`config.mk`:
```
export PLATFORM = ihp-sg13g2
export DESIGN_NAME = mem_arbiter_flat
export DESIGN_NICKNAME = d
export VERILOG_FILES = /design/src/rtl/mem_arb_pkg.sv /design/src/rtl/mem_arbiter_if.sv /design/src/rtl/mem_arb_timeout.sv /design/src/rtl/mem_arbiter.sv /design/src/flat_wrapper.sv
export SDC_FILE = /design/constraint.sdc
export NUM_CORES = 1
export LEC_CHECK = 0
export BUFFER_PORTS_ARGS = -buffer_cell sg13g2_buf_2
export CAP_MARGIN = 20
export CELL_PAD_IN_SITES_DETAIL_PLACEMENT = 1
export CELL_PAD_IN_SITES_GLOBAL_PLACEMENT = 2
export CORE_MARGIN = 20
export CORE_UTILIZATION = 32
export CTS_CLUSTER_DIAMETER = 80
export DETAILED_ROUTE_END_ITERATION = 16
export GPL_TIMING_DRIVEN = 0
export PLACE_DENSITY = 0.92
export SYNTH_ARGS = -nofsm -noshare
export SYNTH_HDL_FRONTEND = slang
export SYNTH_SLANG_ARGS = --single-unit
```
`constraint.sdc`:
```
create_clock -name clk -period 1.35 [get_ports clk]
set_input_delay 0.135 -clock clk [delete_from_list [all_inputs] [get_ports clk]]
set_output_delay 0.135 -clock clk [all_outputs]
set_load 0.02 [all_outputs]
```
`src/rtl/mem_arb_pkg.sv`:
```
// mem_arb_pkg: shared state/owner types and default watchdog limit for mem_arbiter
package mem_arb_pkg;
  typedef enum logic [1:0] {IDLE, BUSY, DONE} state_t;
  typedef enum logic {OWN_IF, OWN_DM} owner_t;
  localparam int TIMEOUT_DEF = 64;
endpackage

```
`src/rtl/mem_arbiter_if.sv`:
```
// mem_arbiter_if: fetch, data and memory-side handshake bundle around mem_arbiter
interface mem_arbiter_if #(parameter int ADDR_W = 16, parameter int DATA_W = 16);
  logic              if_req;
  logic [ADDR_W-1:0] if_addr;
  logic [DATA_W-1:0] if_rdata;
  logic              if_done;
  logic              dm_req;
  logic              dm_wr;
  logic [ADDR_W-1:0] dm_addr;
  logic [DATA_W-1:0] dm_wdata;
  logic [DATA_W-1:0] dm_rdata;
  logic              dm_done;
  logic              mem_en;
  logic              mem_wr;
  logic [ADDR_W-1:0] mem_addr;
  logic [DATA_W-1:0] mem_wdata;
  logic [DATA_W-1:0] mem_rdata;
  logic              mem_valid;
  logic              mem_err;
  logic              busy;
  modport slave (
    input  if_req, if_addr, dm_req, dm_wr, dm_addr, dm_wdata, mem_rdata, mem_valid,
    output if_rdata, if_done, dm_rdata, dm_done, mem_en, mem_wr, mem_addr, mem_wdata, mem_err, busy
  );
  modport master (
    output if_req, if_addr, dm_req, dm_wr, dm_addr, dm_wdata, mem_rdata, mem_valid,
    input  if_rdata, if_done, dm_rdata, dm_done, mem_en, mem_wr, mem_addr, mem_wdata, mem_err, busy
  );
endinterface

```
`src/rtl/mem_arb_timeout.sv`:
```
// mem_arb_timeout: BUSY-cycle watchdog, pulses expired on the TIMEOUT-th busy cycle
module mem_arb_timeout #(parameter int TIMEOUT = 64) (
  input  logic clk,
  input  logic rst_n,
  input  logic start,
  input  logic run,
  output logic expired
);
  localparam int CW = $clog2(TIMEOUT + 1);
  logic [CW-1:0] cnt;
  // clear when an access is granted, count every busy cycle
  always_ff @(posedge clk)
    if (!rst_n) cnt <= '0;
    else cnt <= start ? '0 : run ? cnt + CW'(1) : cnt;
  assign expired = run && (cnt == CW'(TIMEOUT - 1));
endmodule

```
`src/rtl/mem_arbiter.sv`:
```
// mem_arbiter: fixed-priority (DM over IF) sharing of one multi-cycle memory; watchdog under MEM_ARB_TIMEOUT_EN
module mem_arbiter
  import mem_arb_pkg::*;
#(
  parameter int ADDR_W  = 16,
  parameter int DATA_W  = 16,
  parameter int TIMEOUT = TIMEOUT_DEF
) (
  input logic           clk,
  input logic           rst_n,
  mem_arbiter_if.slave  bus
);
  state_t            state, state_nx;
  owner_t            owner;
  logic              wr_q;
  logic [ADDR_W-1:0] addr_q;
  logic [DATA_W-1:0] wdata_q, if_rd, dm_rd, rd_val;
  logic              req_any, grant, fin, expired, err_q;
  assign req_any = bus.dm_req | bus.if_req;
  assign grant   = (state == IDLE) && req_any;
  assign fin     = (state == BUSY) && (bus.mem_valid || expired);
  assign rd_val  = bus.mem_valid ? bus.mem_rdata : '1;
  // state register
  always_ff @(posedge clk)
    if (!rst_n) state <= IDLE;
    else state <= state_nx;
  // next state: grant from IDLE, finish BUSY on response or watchdog, DONE always returns
  always_comb begin
    state_nx = state;
    state_nx = (state == IDLE) ? (req_any ? BUSY : IDLE) : (state == BUSY) ? (fin ? DONE : BUSY) : IDLE;
  end
  // command capture at grant and per-owner read data capture at completion
  always_ff @(posedge clk)
    if (!rst_n) begin
      owner   <= OWN_IF;
      wr_q    <= 1'b0;
      addr_q  <= '0;
      wdata_q <= '0;
      if_rd   <= '0;
      dm_rd   <= '0;
    end else begin
      if (grant) begin
        owner   <= bus.dm_req ? OWN_DM : OWN_IF;
        wr_q    <= bus.dm_req & bus.dm_wr;
        addr_q  <= bus.dm_req ? bus.dm_addr : bus.if_addr;
        wdata_q <= bus.dm_req ? bus.dm_wdata : wdata_q;
      end
      if (fin && owner == OWN_IF) if_rd <= rd_val;
      if (fin && owner == OWN_DM && !wr_q) dm_rd <= rd_val;
    end
`ifdef MEM_ARB_TIMEOUT_EN
  mem_arb_timeout #(.TIMEOUT(TIMEOUT)) u_timeout (
    .clk     (clk),
    .rst_n   (rst_n),
    .start   (grant),
    .run     (state == BUSY),
    .expired (expired)
  );
  // sticky error: a watchdog abort that the memory did not beat in the same cycle
  always_ff @(posedge clk)
    if (!rst_n) err_q <= 1'b0;
    else err_q <= err_q | ((state == BUSY) && expired && !bus.mem_valid);
`else
  assign expired = 1'b0;
  assign err_q   = 1'b0;
`endif
  assign bus.mem_en    = state == BUSY;
  assign bus.mem_wr    = wr_q & (state == BUSY);
  assign bus.mem_addr  = addr_q;
  assign bus.mem_wdata = wdata_q;
  assign bus.if_done   = (state == DONE) && (owner == OWN_IF);
  assign bus.dm_done   = (state == DONE) && (owner == OWN_DM);
  assign bus.if_rdata  = if_rd;
  assign bus.dm_rdata  = dm_rd;
  assign bus.mem_err   = err_q;
  assign bus.busy      = state != IDLE;
endmodule
```
`src/flat_wrapper.sv`:
```
// flat-port wrapper written by rule: the top's interface ports become plain ports
module mem_arbiter_flat import mem_arb_pkg::*;
#(
  parameter int ADDR_W  = 16,
  parameter int DATA_W  = 16,
  parameter int TIMEOUT = TIMEOUT_DEF
)
  (clk, rst_n, bus_if_req, bus_if_addr, bus_dm_req, bus_dm_wr, bus_dm_addr, bus_dm_wdata, bus_mem_rdata, bus_mem_valid, bus_if_rdata, bus_if_done, bus_dm_rdata, bus_dm_done, bus_mem_en, bus_mem_wr, bus_mem_addr, bus_mem_wdata, bus_mem_err, bus_busy);
  mem_arbiter_if #(.ADDR_W(ADDR_W), .DATA_W(DATA_W)) bus_i ();
  input logic clk;
  input logic rst_n;
  input wire logic [$bits(bus_i.if_req)-1:0] bus_if_req;
  input wire logic [$bits(bus_i.if_addr)-1:0] bus_if_addr;
  input wire logic [$bits(bus_i.dm_req)-1:0] bus_dm_req;
  input wire logic [$bits(bus_i.dm_wr)-1:0] bus_dm_wr;
  input wire logic [$bits(bus_i.dm_addr)-1:0] bus_dm_addr;
  input wire logic [$bits(bus_i.dm_wdata)-1:0] bus_dm_wdata;
  input wire logic [$bits(bus_i.mem_rdata)-1:0] bus_mem_rdata;
  input wire logic [$bits(bus_i.mem_valid)-1:0] bus_mem_valid;
  output wire logic [$bits(bus_i.if_rdata)-1:0] bus_if_rdata;
  output wire logic [$bits(bus_i.if_done)-1:0] bus_if_done;
  output wire logic [$bits(bus_i.dm_rdata)-1:0] bus_dm_rdata;
  output wire logic [$bits(bus_i.dm_done)-1:0] bus_dm_done;
  output wire logic [$bits(bus_i.mem_en)-1:0] bus_mem_en;
  output wire logic [$bits(bus_i.mem_wr)-1:0] bus_mem_wr;
  output wire logic [$bits(bus_i.mem_addr)-1:0] bus_mem_addr;
  output wire logic [$bits(bus_i.mem_wdata)-1:0] bus_mem_wdata;
  output wire logic [$bits(bus_i.mem_err)-1:0] bus_mem_err;
  output wire logic [$bits(bus_i.busy)-1:0] bus_busy;
  assign bus_i.if_req = bus_if_req;
  assign bus_i.if_addr = bus_if_addr;
  assign bus_i.dm_req = bus_dm_req;
  assign bus_i.dm_wr = bus_dm_wr;
  assign bus_i.dm_addr = bus_dm_addr;
  assign bus_i.dm_wdata = bus_dm_wdata;
  assign bus_i.mem_rdata = bus_mem_rdata;
  assign bus_i.mem_valid = bus_mem_valid;
  assign bus_if_rdata = bus_i.if_rdata;
  assign bus_if_done = bus_i.if_done;
  assign bus_dm_rdata = bus_i.dm_rdata;
  assign bus_dm_done = bus_i.dm_done;
  assign bus_mem_en = bus_i.mem_en;
  assign bus_mem_wr = bus_i.mem_wr;
  assign bus_mem_addr = bus_i.mem_addr;
  assign bus_mem_wdata = bus_i.mem_wdata;
  assign bus_mem_err = bus_i.mem_err;
  assign bus_busy = bus_i.busy;
  mem_arbiter #(.ADDR_W(ADDR_W), .DATA_W(DATA_W), .TIMEOUT(TIMEOUT)) u_core (.clk(clk), .rst_n(rst_n), .bus(bus_i));
endmodule
```
After elaboration in Yosys (flattened, before gate mapping)
Cells that the tools add are included.

storage, ports and cells
  flip-flop bits (word level) = 68
  bits of input ports = 70
  logic and storage cells = 31

cells by class
  eq/ne operators = 2
  multiplexer cells = 7
  bitwise operators = 4
  reductions and logical operators = 11

operators with widths
  operator                                                                count
  16-bit 2-to-1 mux                                                       2
  1-bit logical AND                                                       7
  2-bit 2-to-1 mux                                                        3
  1-bit bitwise AND                                                       2
  2-bit by 1-bit equality test with 1-bit output (second input constant)  1
  2-bit equality test (second input constant)                             1
  2-bit logical NOT                                                       1
  1-bit 2-to-1 mux                                                        2
  2-bit AND reduction                                                     1
  2-bit nonzero test                                                      1
  1-bit logical NOT                                                       1
  1-bit NOT                                                               1
  1-bit bitwise OR                                                        1

Longest topological paths before layout
Gate-level depths: netlist of the first run.

  depth in word-level cells = 5
  depth in mapped cells = 6
  depth with buffers taken out = 4

Worst setup path before layout of the first run
OpenSTA, ideal clock, no wires.

  path kind = register -> register
  start = register u_core.state[1]
  end = register u_core.dm_rd[10] (netlist: u_core.bus.dm_rdata[10])
  library setup time = 122 ps
  data arrival time = 912 ps
  setup slack = 316 ps
  stages on the path, launching flop included = 5
  period minus slack after synthesis = 1034 ps
  path through = dfrbpq_1 > nand2b_2 > nor4_2 > buf_8 > mux2_1

between the ends
  longest elaborated chain between the ends = 4

ends and longest elaborated chain
  what                                            RTL line           text
  from (decl)                                     mem_arbiter.sv:13  state_t state, state_nx;
  from (signal assigned)                          mem_arbiter.sv:26  else state <= state_nx;
  2-bit by 1-bit equality test with 1-bit output  mem_arbiter.sv:21  assign fin = (state == BUSY) && (bus.mem_valid || expired);
  1-bit logical AND                               mem_arbiter.sv:21
  1-bit logical AND (2 in series)                 mem_arbiter.sv:49  if (fin && owner == OWN_DM && !wr_q) dm_rd <= rd_val;
  to (signal assigned)                            mem_arbiter.sv:49
  to (decl)                                       mem_arbiter.sv:17  logic [DATA_W-1:0] wdata_q, if_rd, dm_rd, rd_val;

No other way between the ends.
A chain may end at the register's enable or synchronous reset.

Worst setup path in the final report of the first run
  start = register u_core.state[0]
  end = output bus_busy

between the ends
  longest elaborated chain between the ends = 1

ends and longest elaborated chain
  what                RTL line            text
  2-bit nonzero test  mem_arbiter.sv:76   assign bus.busy = state != IDLE;
  to (decl)           flat_wrapper.sv:29  output wire logic [$bits(bus_i.busy)-1:0] bus_busy;

No other way between the ends.

==> reports/summary.txt, run 1 <==
Layout area overhead - 44.4%
DR WL/cell - 29.3 um
Multi-input logic area - 2380 um^2
Tot GR Track Use - 0.0752
Capturing element type of the critical path - primary output
Max-fanout violation count - 1
Status - complete, but fails checks
Synthesized flop and latch total - 68
CTS clk-pin slew, worst paths - 0.03 ns
FF-to-FF setup slack - 0.13 ns
Die height - 177 um
Least-Margin Pin Slew - 0.269 ns
Max IR drop VDD - 6.14 mV
Cell repeated most along the worst path - buf_2
Final setup vio count - 0
Die Footprint - 31300 um^2
Crit Path Max Fanout - 8
Max clock buf depth - 2
Minimum clock period - 1.22 ns
Power Dens Cells - 586 nW/um^2
Cell Area, Placed - 7890 um^2
Rows - 35
Initial Util - 0.333
Mapped cell area - 6000 um^2
GR Overflow Total - 0
Vias - 3033
CP required - 1.22 ns
Crit-path cells - nor2_1, buf_2, buf_4, inv_2, buf_1, buf_2
Biggest area consumer among synthesized cells - dfrbpq_1
Drt first pass iters - 4
Core area - 18000 um^2
WP data arrival - 1.09 ns
Clock skew - 0.00494 ns
H-tree levels - 4
# IOs - 140
Via/cell ratio - 5.14
Critical Path Max Stage Delay - 0.20 ns
Slew headroom - 0.893
Leading post-synthesis cells by cell area - dfrbpq_1, mux2_1, and2_1
Sequential area share after synthesis - 0.555
Worst Setup Path Type - flip-flop to primary output
Post-Syn Instances - 315
Initial antenna violation count - 0
CP startpoint kind - flip-flop
Synth unique cells - 25
Post-layout instance area - 8660 um^2
First-pass GRT wire length - 25.5 mm
Yosys top cell area share - 0.555
Final GP Congestion - 0.582
Lkg Pwr - 586 nW
DPL Wire Length - 13.5 mm
Reg area - 3330 um^2
Tap cells - 0
Clk Latency, worst-skew pair - 0.33 ns
Slowest-stage cell, CP - dfrbpq_1
Max-slew violations - 0
Average size of a mapped cell - 19.0 um^2
Max-Cap Viols - 0
Nets - 650
Failing checks - fanout limit
RSZ-0062 raised after global routing - no
# diodes - 0
Drt initial violations - 109
Clk root buf - buf_4
Yosys Warn Count - 1
Vias in the first global route - 3433
Final WL - 17.3 mm
Share of layout cells above drive strength 1 - 0.297
F_max - 819 MHz
Hold Violations, Final - 0
Period utilisation layout - 0.905
PortBufs - 136
Largest net degree at the start of global routing - 17
CTS tree - built
Clk sinks - 68
Layout fillers - 1248
DRC - 0
Smallest hold slack - 0.0781 ns
CTS buffer count - 17
Final ANT Viol Nets - 0
Die width - 177 um
Worst min path class - input pin to flip-flop
## synth_stat cells (all sizes together)
cell	n
a21o	1
inv	7
o21ai	17
nor4	1
mux2	48
nor2	3
and2	49
nand3	18
a21oi	34
and3	1
dfrbpq	68
nand2	1
buf	28
a22oi	1
nor3	34
tiehi	1
tielo	1
or2	1
nand2b	1
## timing repair
action,4_1_cts,5_1_grt
endpoints found under the setup margin,17,10
pin swaps,1,0
hold buffers,18,0
setup buffers,1,0
gates resized for setup,2,2
hold endpoints to repair,18,0
## layout make-up
cell class / instances / share of cell area
flip-flops and latches: 68 / 0.385
multi-input cells: 210 / 0.274
repair buffers: 179 / 0.198
tie cells: 69 / 0.0578
clock buffers: 17 / 0.0452
plain buffers: 28 / 0.0276
clock inverters: 12 / 0.00754
inverters: 7 / 0.00482
## through the flow
stage	cells	worst slack (ns)	util	setup TNS (ns)	total power (W)
floorplan	382	0.316	-	0	0.00326
global route	590	0.0282	0.480	0	0.00526
global placement	518	0.151	0.428	0	0.00349
detailed placement	542	-0.164	0.438	-1.85	0.00353
finish	590	0.128	0.480	0	0.00507
CTS	590	0.000454	0.480	0	0.00510
## cells by family (layout without fill, tap and decap cells)
kind of cell / after synthesis / count (layout) / share of synthesized area
simple gates: 109 / 109 / 0.168
flops: 68 / 68 / 0.555
compound gates: 53 / 53 / 0.0810
mux: 48 / 48 / 0.147
buf+inv: 35 / 243 / 0.0466
other cells: 2 / 69 / 0.00242
## report_power, final
part	total, W	internal [W]	switching (W)
combinational	0.000632	0.000283	0.000349
clock	0.00153	0.000918	0.000614
sequential	0.00291	0.00287	0.0000388
## registers in the layout, indices dropped and copies added, names as in the netlist
register              flops
u_core.bus.mem_wdata     16
u_core.owner              1
u_core.bus.dm_rdata      16
u_core.bus.mem_addr      16
u_core.bus.if_rdata      16
u_core.state              2
u_core.wr_q               1
## path summary, 6_finish.rpt
path	cells past startpoint	from	endpoint
max	6	u_core.state[0]$_SDFF_PN0_	bus_busy
min	3	bus_mem_rdata[2]	u_core.bus.if_rdata[2]$_SDFFE_PN0P_
max reg2reg	7	u_core.state[0]$_SDFF_PN0_	u_core.bus.mem_wdata[0]$_SDFFE_PN0P_
min reg2reg	2	u_core.bus.mem_addr[9]$_SDFFE_PN0P_	u_core.bus.mem_addr[9]$_SDFFE_PN0P_
## worst max-delay path, delay by kind of cell (launching register included)
kind                   cells  cell delay (ns)
flip-flops                 1             0.20
AND/OR/NAND/NOR            1             0.07
buffers and inverters      5             0.48
## cell usage in the layout (no fill, tap or decap)
cell type	n
buf_2	144
dfrbpq_1	68
tiehi	68
and2_1	49
buf_1	42
mux2_1	42
nor3_1	34
a21oi_1	34
nand3_1	18
dlygate4sd3_1	18
inv_1	17
o21ai_1	17
buf_8	17
mux2_2	6
buf_4	3
nor2_1	2
inv_2	2
nand2b_2	1
or2_1	1
nor2_2	1
nor4_2	1
nand2_1	1
a21o_1	1
and3_1	1
a22oi_1	1
tielo	1
## metal layers
metal | GRT usage | wire [um] | share of wire | vias to the layer above
Metal3 | 0.120 | 7810 | 0.45 | 22
Metal2 | 0.189 | 9330 | 0.54 | 1393
Metal5 | 0 | 0 | 0 | -
Metal1 | - | - | - | 1618
Metal4 | 0 | 165 | 0.0095 | 0
No activity file was read; power rests on OpenSTA's default activity.
==> inputs of run 2 (changes only) <==
Settings changed: CORE_MARGIN 20 to default.
==> run 2 against run 1 <==
Against the previous run: the run still ends with fanout limit unresolved; critical endpoint unchanged; first-iteration DRC count increased by 27%; global-route usage rose by 0.28 points; worst setup slack got worse by 0.036 ns; count of clock-buffer cells in the layout unchanged.
==> reports/summary.txt, run 2 (synthesis results as in run 1) <==
Via/cell ratio - 5.22 (+1.6%)
DRC - 0 (unchanged)
Max IR drop VDD - 6.74 mV (+9.7%)
Vias - 3082 (+1.6%)
Max-slew violations - 0 (unchanged)
Capturing element type of the critical path - primary output
Power Dens Cells - 586 nW/um^2 (about the same)
Die height - 172 um (-2.8%)
Final WL - 16.9 mm (-2.6%)
Status - complete, but fails checks
Final setup vio count - 0 (unchanged)
Least-Margin Pin Slew - 0.255 ns (-0.0141 ns)
Period utilisation layout - 0.932 (+0.0266)
Max-Cap Viols - 0 (unchanged)
Initial Util - 0.333 (unchanged)
# diodes - 0 (unchanged)
Cell Area, Placed - 7890 um^2 (unchanged)
WP data arrival - 1.12 ns (+0.03 ns)
Crit-path cells - nor2_1, buf_2, buf_2, inv_2, buf_1, buf_2
Clock skew - 0.00350 ns (-0.00144 ns)
Drt first pass iters - 4 (unchanged)
Tot GR Track Use - 0.0780 (+0.00280)
GR Overflow Total - 0 (unchanged)
Fin util - 0.480 (about the same)
PortBufs - 136 (unchanged)
Max-fanout violation count - 1 (unchanged)
Final GP Congestion - 0.578 (-0.64%)
Clk sinks - 68 (unchanged)
Commonest non-fill, non-tap cell in the layout - buf_2
CTS buffer count - 17 (unchanged)
Rows - 35 (unchanged)
Cell repeated most along the worst path - buf_2
Core area - 18000 um^2 (unchanged)
Minimum clock period - 1.26 ns (+0.0360 ns)
Hold Violations, Final - 0 (unchanged)
Die width - 172 um (-2.8%)
CTS tree - built
Post-layout instance area - 8660 um^2 (about the same)
CP startpoint kind - flip-flop
Worst Setup Path Type - flip-flop to primary output
Max clock buf depth - 2 (unchanged)
Share of layout cells above drive strength 1 - 0.297 (unchanged)
CTS clk-pin slew, worst paths - 0.03 ns (about the same)
DPL Wire Length - 13.3 mm (-1.8%)
# IOs - 140 (unchanged)
Largest net degree at the start of global routing - 17 (unchanged)
Crit Path Max Fanout - 8 (unchanged)
Nets - 650 (unchanged)
Critical Path Max Stage Delay - 0.20 ns (about the same)
Initial antenna violation count - 0 (unchanged)
Pwr Total - 0.00507 W (about the same)
Slew headroom - 0.898 (+0.00561)
FF-to-FF setup slack - 0.10 ns (-0.03 ns)
Failing checks - fanout limit
Lkg Pwr - 585 nW (about the same)
RSZ-0062 raised after global routing - no
H-tree levels - 4 (unchanged)
DR WL/cell - 28.6 um (-2.6%)
F_max - 795 MHz (-2.9%)
Most frequent cells in the layout - buf_2, dfrbpq_1, tiehi, and2_1
CP required - 1.22 ns (about the same)
Layout area overhead - 44.3% (about the same)
Drt initial violations - 138 (+27%)
First-pass GRT wire length - 25.5 mm (-0.11%)
Clk Latency, worst-skew pair - 0.33 ns (about the same)
Tap cells - 0 (unchanged)
Final ANT Viol Nets - 0 (unchanged)
Slowest-stage cell, CP - dfrbpq_1
Vias in the first global route - 3465 (+0.93%)
Die Footprint - 29600 um^2 (-5.6%)
Clk root buf - buf_4
Layout fillers - 1253 (+0.40%)
Worst min path class - input pin to flip-flop
## run 2: final timing paths
kind,start,to,cells past startpoint
min reg2reg,u_core.bus.mem_addr[15]$_SDFFE_PN0P_,u_core.bus.mem_addr[15]$_SDFFE_PN0P_,2
min,bus_if_req,u_core.owner$_SDFFE_PN0P_,3
max,u_core.state[0]$_SDFF_PN0_,bus_busy,6
max reg2reg,u_core.state[0]$_SDFF_PN0_,u_core.bus.mem_addr[1]$_SDFFE_PN0P_,8
## run 2: power by group
group	switching (W)	total [W]	internal (W)
clock	0.000610	0.00153	0.000919
sequential	0.0000408	0.00291	0.00287
combinational	0.000348	0.000629	0.000281
## run 2: layout make-up
cell class / instances / area, um^2 / area share
Tie cell: 69 / 501 / 0.0578
Sequential cell: 68 / 3330 / 0.385
Timing Repair Buffer: 179 / 1710 / 0.198
Multi-Input combinational cell: 210 / 2380 / 0.274
Clock inverter: 12 / 65.3 / 0.00754
Buffer: 28 / 240 / 0.0277
Clock buffer: 17 / 392 / 0.0453
Inverter: 7 / 41.7 / 0.00482
## run 2: per-stage QoR
| stage | TNS, ns | hold WS (ns) | std cells | worst slack, ns |
|---|---|---|---|---|
| 6_report | 0 | 0.0725 | 590 | 0.0924 |
| 5_1_grt | 0 | 0.0467 | 590 | 0.00356 |
| 4_1_cts | 0 | 0.00185 | 589 | 0.0215 |
| 3_5_place_dp | -1.78 | 0.284 | 542 | -0.158 |
| 3_3_place_gp | 0 | 0.280 | 518 | 0.131 |
| 2_1_floorplan | 0 | 0.225 | 382 | 0.316 |
## run 2: worst max-delay path, delay by kind of cell (launching register included)
family,cells,cell delay [ns]
buffers and inverters,5,0.53
and+or+nand+nor,1,0.07
DFF,1,0.20
## run 2: timing repair
action	4_1_cts	5_1_grt
endpoints found under the setup margin	19	8
pin swaps	1	0
endpoints found under the hold margin	17	1
gates resized for setup	2	1
hold buffers	17	1
setup buffers	1	0
## run 2: routing by layer
metal / vias up / wire length, um / share of wire / GRT usage
Metal1: 1619 / - / - / -
Metal2: 1431 / 8910 / 0.53 / 0.193
Metal3: 32 / 7790 / 0.46 / 0.126
Metal4: 0 / 164 / 0.0097 / 0.000462
Metal5: - / 0 / 0 / 0
==> inputs of run 3 (changes only) <==
--- a/config.mk
+++ b/config.mk
@@ -6,6 +6,6 @@
 export NUM_CORES = 1
 export LEC_CHECK = 0
-export BUFFER_PORTS_ARGS = -buffer_cell sg13g2_buf_2
-export CAP_MARGIN = 20
+export BUFFER_PORTS_ARGS = -buffer_cell sg13g2_buf_1
+export CAP_MARGIN = 30
 export CELL_PAD_IN_SITES_DETAIL_PLACEMENT = 1
 export CELL_PAD_IN_SITES_GLOBAL_PLACEMENT = 2
==> constraint.sdc (replaced) <==
create_clock -name clk -period 1.35 [get_ports clk]
set_input_delay 0 -clock clk [delete_from_list [all_inputs] [get_ports clk]]
set_output_delay 0 -clock clk [all_outputs]
set_load 0.02 [all_outputs]
==> run 3 against run 2 <==
Against the previous run: largest cell class unchanged; global-route usage up 0.66 points; the flow still finishes with violations (fanout limit); register-to-register slack improved by 0.02 ns; hold slack got worse by 0.067 ns; flip-flop and latch count unchanged; highest routed layer unchanged; maximum frequency increased by 2.0%.
==> reports/summary.txt, run 3 (synthesis results as in run 1) <==
Status - complete, but fails checks
Failing checks - fanout limit
Least-Margin Pin Slew - 0.274 ns (+0.0192 ns)
First-pass GRT wire length - 27.6 mm (+8.4%)
Power Dens Cells - 562 nW/um^2 (-4.1%)
Share of layout cells above drive strength 1 - 0.0647 (-0.232)
Final ANT Viol Nets - 0 (unchanged)
Pwr Total - 0.00513 W (+1.2%)
Worst Hold End - u_core.bus.mem_addr[4]$_SDFFE_PN0P_
Net Sw Frac - 0.199 (+0.00202)
Final WL - 18.0 mm (+7.0%)
Nets - 694 (+6.8%)
Final setup TNS - 0 ns (unchanged)
Wire length on Metal4 - 141 um (-14%)
Final GP Congestion - 0.584 (+1.0%)
Max IR drop VDD - 5.97 mV (-11%)
Worst min path class - input pin to flip-flop
# diodes - 0 (unchanged)
Most frequent cells in the layout - buf_1, dfrbpq_1, tiehi, dlygate4sd3_1, and2_1
R2R Path End - u_core.bus.if_rdata[14]$_SDFFE_PN0P_
Tot GR Track Use - 0.0846 (+0.00659)
Metal3 WL - 7.99 mm (+2.5%)
Layout fillers - 1232 (-1.7%)
DRC - 0 (unchanged)
Die height - 172 um (unchanged)
H-tree levels - 4 (unchanged)
Worst-case reg-to-reg path depth - 7 (-1)
Period utilisation layout - 0.914 (-0.0179)
PortBufs - 136 (unchanged)
Clock skew - 0.00488 ns (+0.00139 ns)
Worst Setup Path Type - flip-flop to flip-flop
Vias in the first global route - 3697 (+6.7%)
FF-to-FF setup slack - 0.12 ns (+0.02 ns)
Initial antenna violation count - 0 (unchanged)
Die Footprint - 29600 um^2 (unchanged)
CTS clk-pin slew, worst paths - 0.03 ns (about the same)
Layout area overhead - 52.2%
Tap cells - 0 (unchanged)
Clk sinks - 68 (unchanged)
Max-fanout violation count - 1 (unchanged)
Crit Path Max Fanout - 8 (unchanged)
Initial Util - 0.333 (unchanged)
Max-Cap Viols - 0 (unchanged)
Vias - 3248 (+5.4%)
Hold Path Stages - 4 (+1)
Commonest non-fill, non-tap cell in the layout - buf_1
Hold Violations, Final - 0 (unchanged)
Comb pwr share - 0.133 (+0.009)
Smallest hold slack - 0.00592 ns (-0.0666 ns)
CP required - 1.56 ns (+0.34 ns)
Fin util - 0.506 (+0.0264)
DPL Wire Length - 13.2 mm (-0.40%)
Cell Area, Placed - 7650 um^2 (-3.1%)
F_max - 811 MHz (+2.0%)
DR WL/cell - 28.5 um (-0.39%)
Internal Pwr Total - 0.00411 W (+0.90%)
Largest net degree at the start of global routing - 17 (unchanged)
CTS tree - built
Core area - 18000 um^2 (unchanged)
Die width - 172 um (unchanged)
CTS buffer count - 17 (unchanged)
RSZ-0062 raised after global routing - no
Final setup vio count - 0 (unchanged)
Crit path from - u_core.state[1]$_SDFF_PP0_
Capturing element type of the critical path - flip-flop
Slew headroom - 0.891 (-0.00765)
Drt first pass iters - 4 (unchanged)
GR Overflow Total - 0 (unchanged)
Clk root buf - buf_4
WL Metal2 - 9.92 mm (+11%)
Sequential share of power - 0.567 (-0.007)
Drt initial violations - 155 (+12%)
Post-layout instance area - 9130 um^2 (+5.5%)
Minimum clock period - 1.23 ns (-0.0241 ns)
Launch point of the worst hold path - bus_if_addr[4]
WP data arrival - 1.45 ns (+0.33 ns)
Max clock buf depth - 2 (unchanged)
CP startpoint kind - flip-flop
Max-slew violations - 0 (unchanged)
# IOs - 140 (unchanged)
Rows - 35 (unchanged)
Via/cell ratio - 5.12 (-1.9%)
Sw power - 0.00102 W (+2.2%)
Lkg Pwr - 558 nW (-4.7%)
R2R Path Start - u_core.state[1]$_SDFF_PP0_
Clk Latency, worst-skew pair - 0.33 ns (about the same)
Clock power share - 0.299 (-0.003)
run 3: changes by cell type in the layout (fill, tap and decap cells not counted), sizes merged:
cell         delta
dlygate4sd3    +44
run 3: routing by layer:
layer	share of wire	GRT usage
Metal5	0	0
Metal4	0.0078	0
Metal3	0.44	0.132
Metal2	0.55	0.215
run 3: cell type report:
type                            count  area [um^2]  area share
Buffer                             28          240      0.0262
Timing Repair Buffer              223         2190       0.240
Clock inverter                     12         65.3     0.00715
Clock buffer                       17          392      0.0429
Inverter                            7         41.7     0.00457
Multi-Input combinational cell    210         2380       0.260
Tie cell                           69          501      0.0548
Sequential cell                    68         3330       0.365
run 3: stage by stage:
| stage | worst slack (ns) | instances |
|---|---|---|
| final | 0.117 | 634 |
| after global routing | 0.00940 | 634 |
| after CTS | 0.000740 | 634 |
| after detailed placement | -0.171 | 542 |
| after global placement | 0.129 | 518 |
| after floorplan | 0.316 | 382 |
run 3: critical path, stage by stage (launching register included):
cell      delay [ns]
dfrbpq_1        0.20
nand2b_2        0.10
inv_1           0.10
nand3_1         0.07
buf_2           0.15
buf_4           0.14
buf_2           0.16
mux2_1          0.19
run 3: worst max path at each step:
| stage | slack, ns | cells after the start | end |
|---|---|---|---|
| final | 0.12 | 7 | u_core.bus.if_rdata[14]$_SDFFE_PN0P_ |
| after global routing | 0.009 | 8 | u_core.bus.mem_wdata[3]$_SDFFE_PN0P_ |
| after CTS | 0.0007 | 8 | u_core.bus.mem_wdata[11]$_SDFFE_PN0P_ |
| after detailed placement | -0.17 | 5 | u_core.bus.dm_rdata[8]$_SDFFE_PN0P_ |
| after global placement | 0.13 | 4 | u_core.bus.dm_rdata[13]$_SDFFE_PN0P_ |
| after floorplan | 0.32 | 4 | u_core.bus.dm_rdata[10]$_SDFFE_PN0P_ |
run 3: power groups by stage:
stage	clock network, W	registers (W)	logic, W
6_report	0.00153	0.00291	0.000684
2_1_floorplan	0	0.00299	0.000266
3_3_place_gp	0	0.00293	0.000509
5_1_grt	0.00167	0.00292	0.000749
3_5_place_dp	0	0.00294	0.000549
4_1_cts	0.00158	0.00291	0.000672
run 3: repair_timing:
action                                  4_1_cts  5_1_grt
hold buffers                                 62        0
setup buffers                                 1        0
endpoints found under the setup margin       13       34
resized for setup                             1        4
pin swaps                                     1        0
endpoints found under the hold margin        66        0
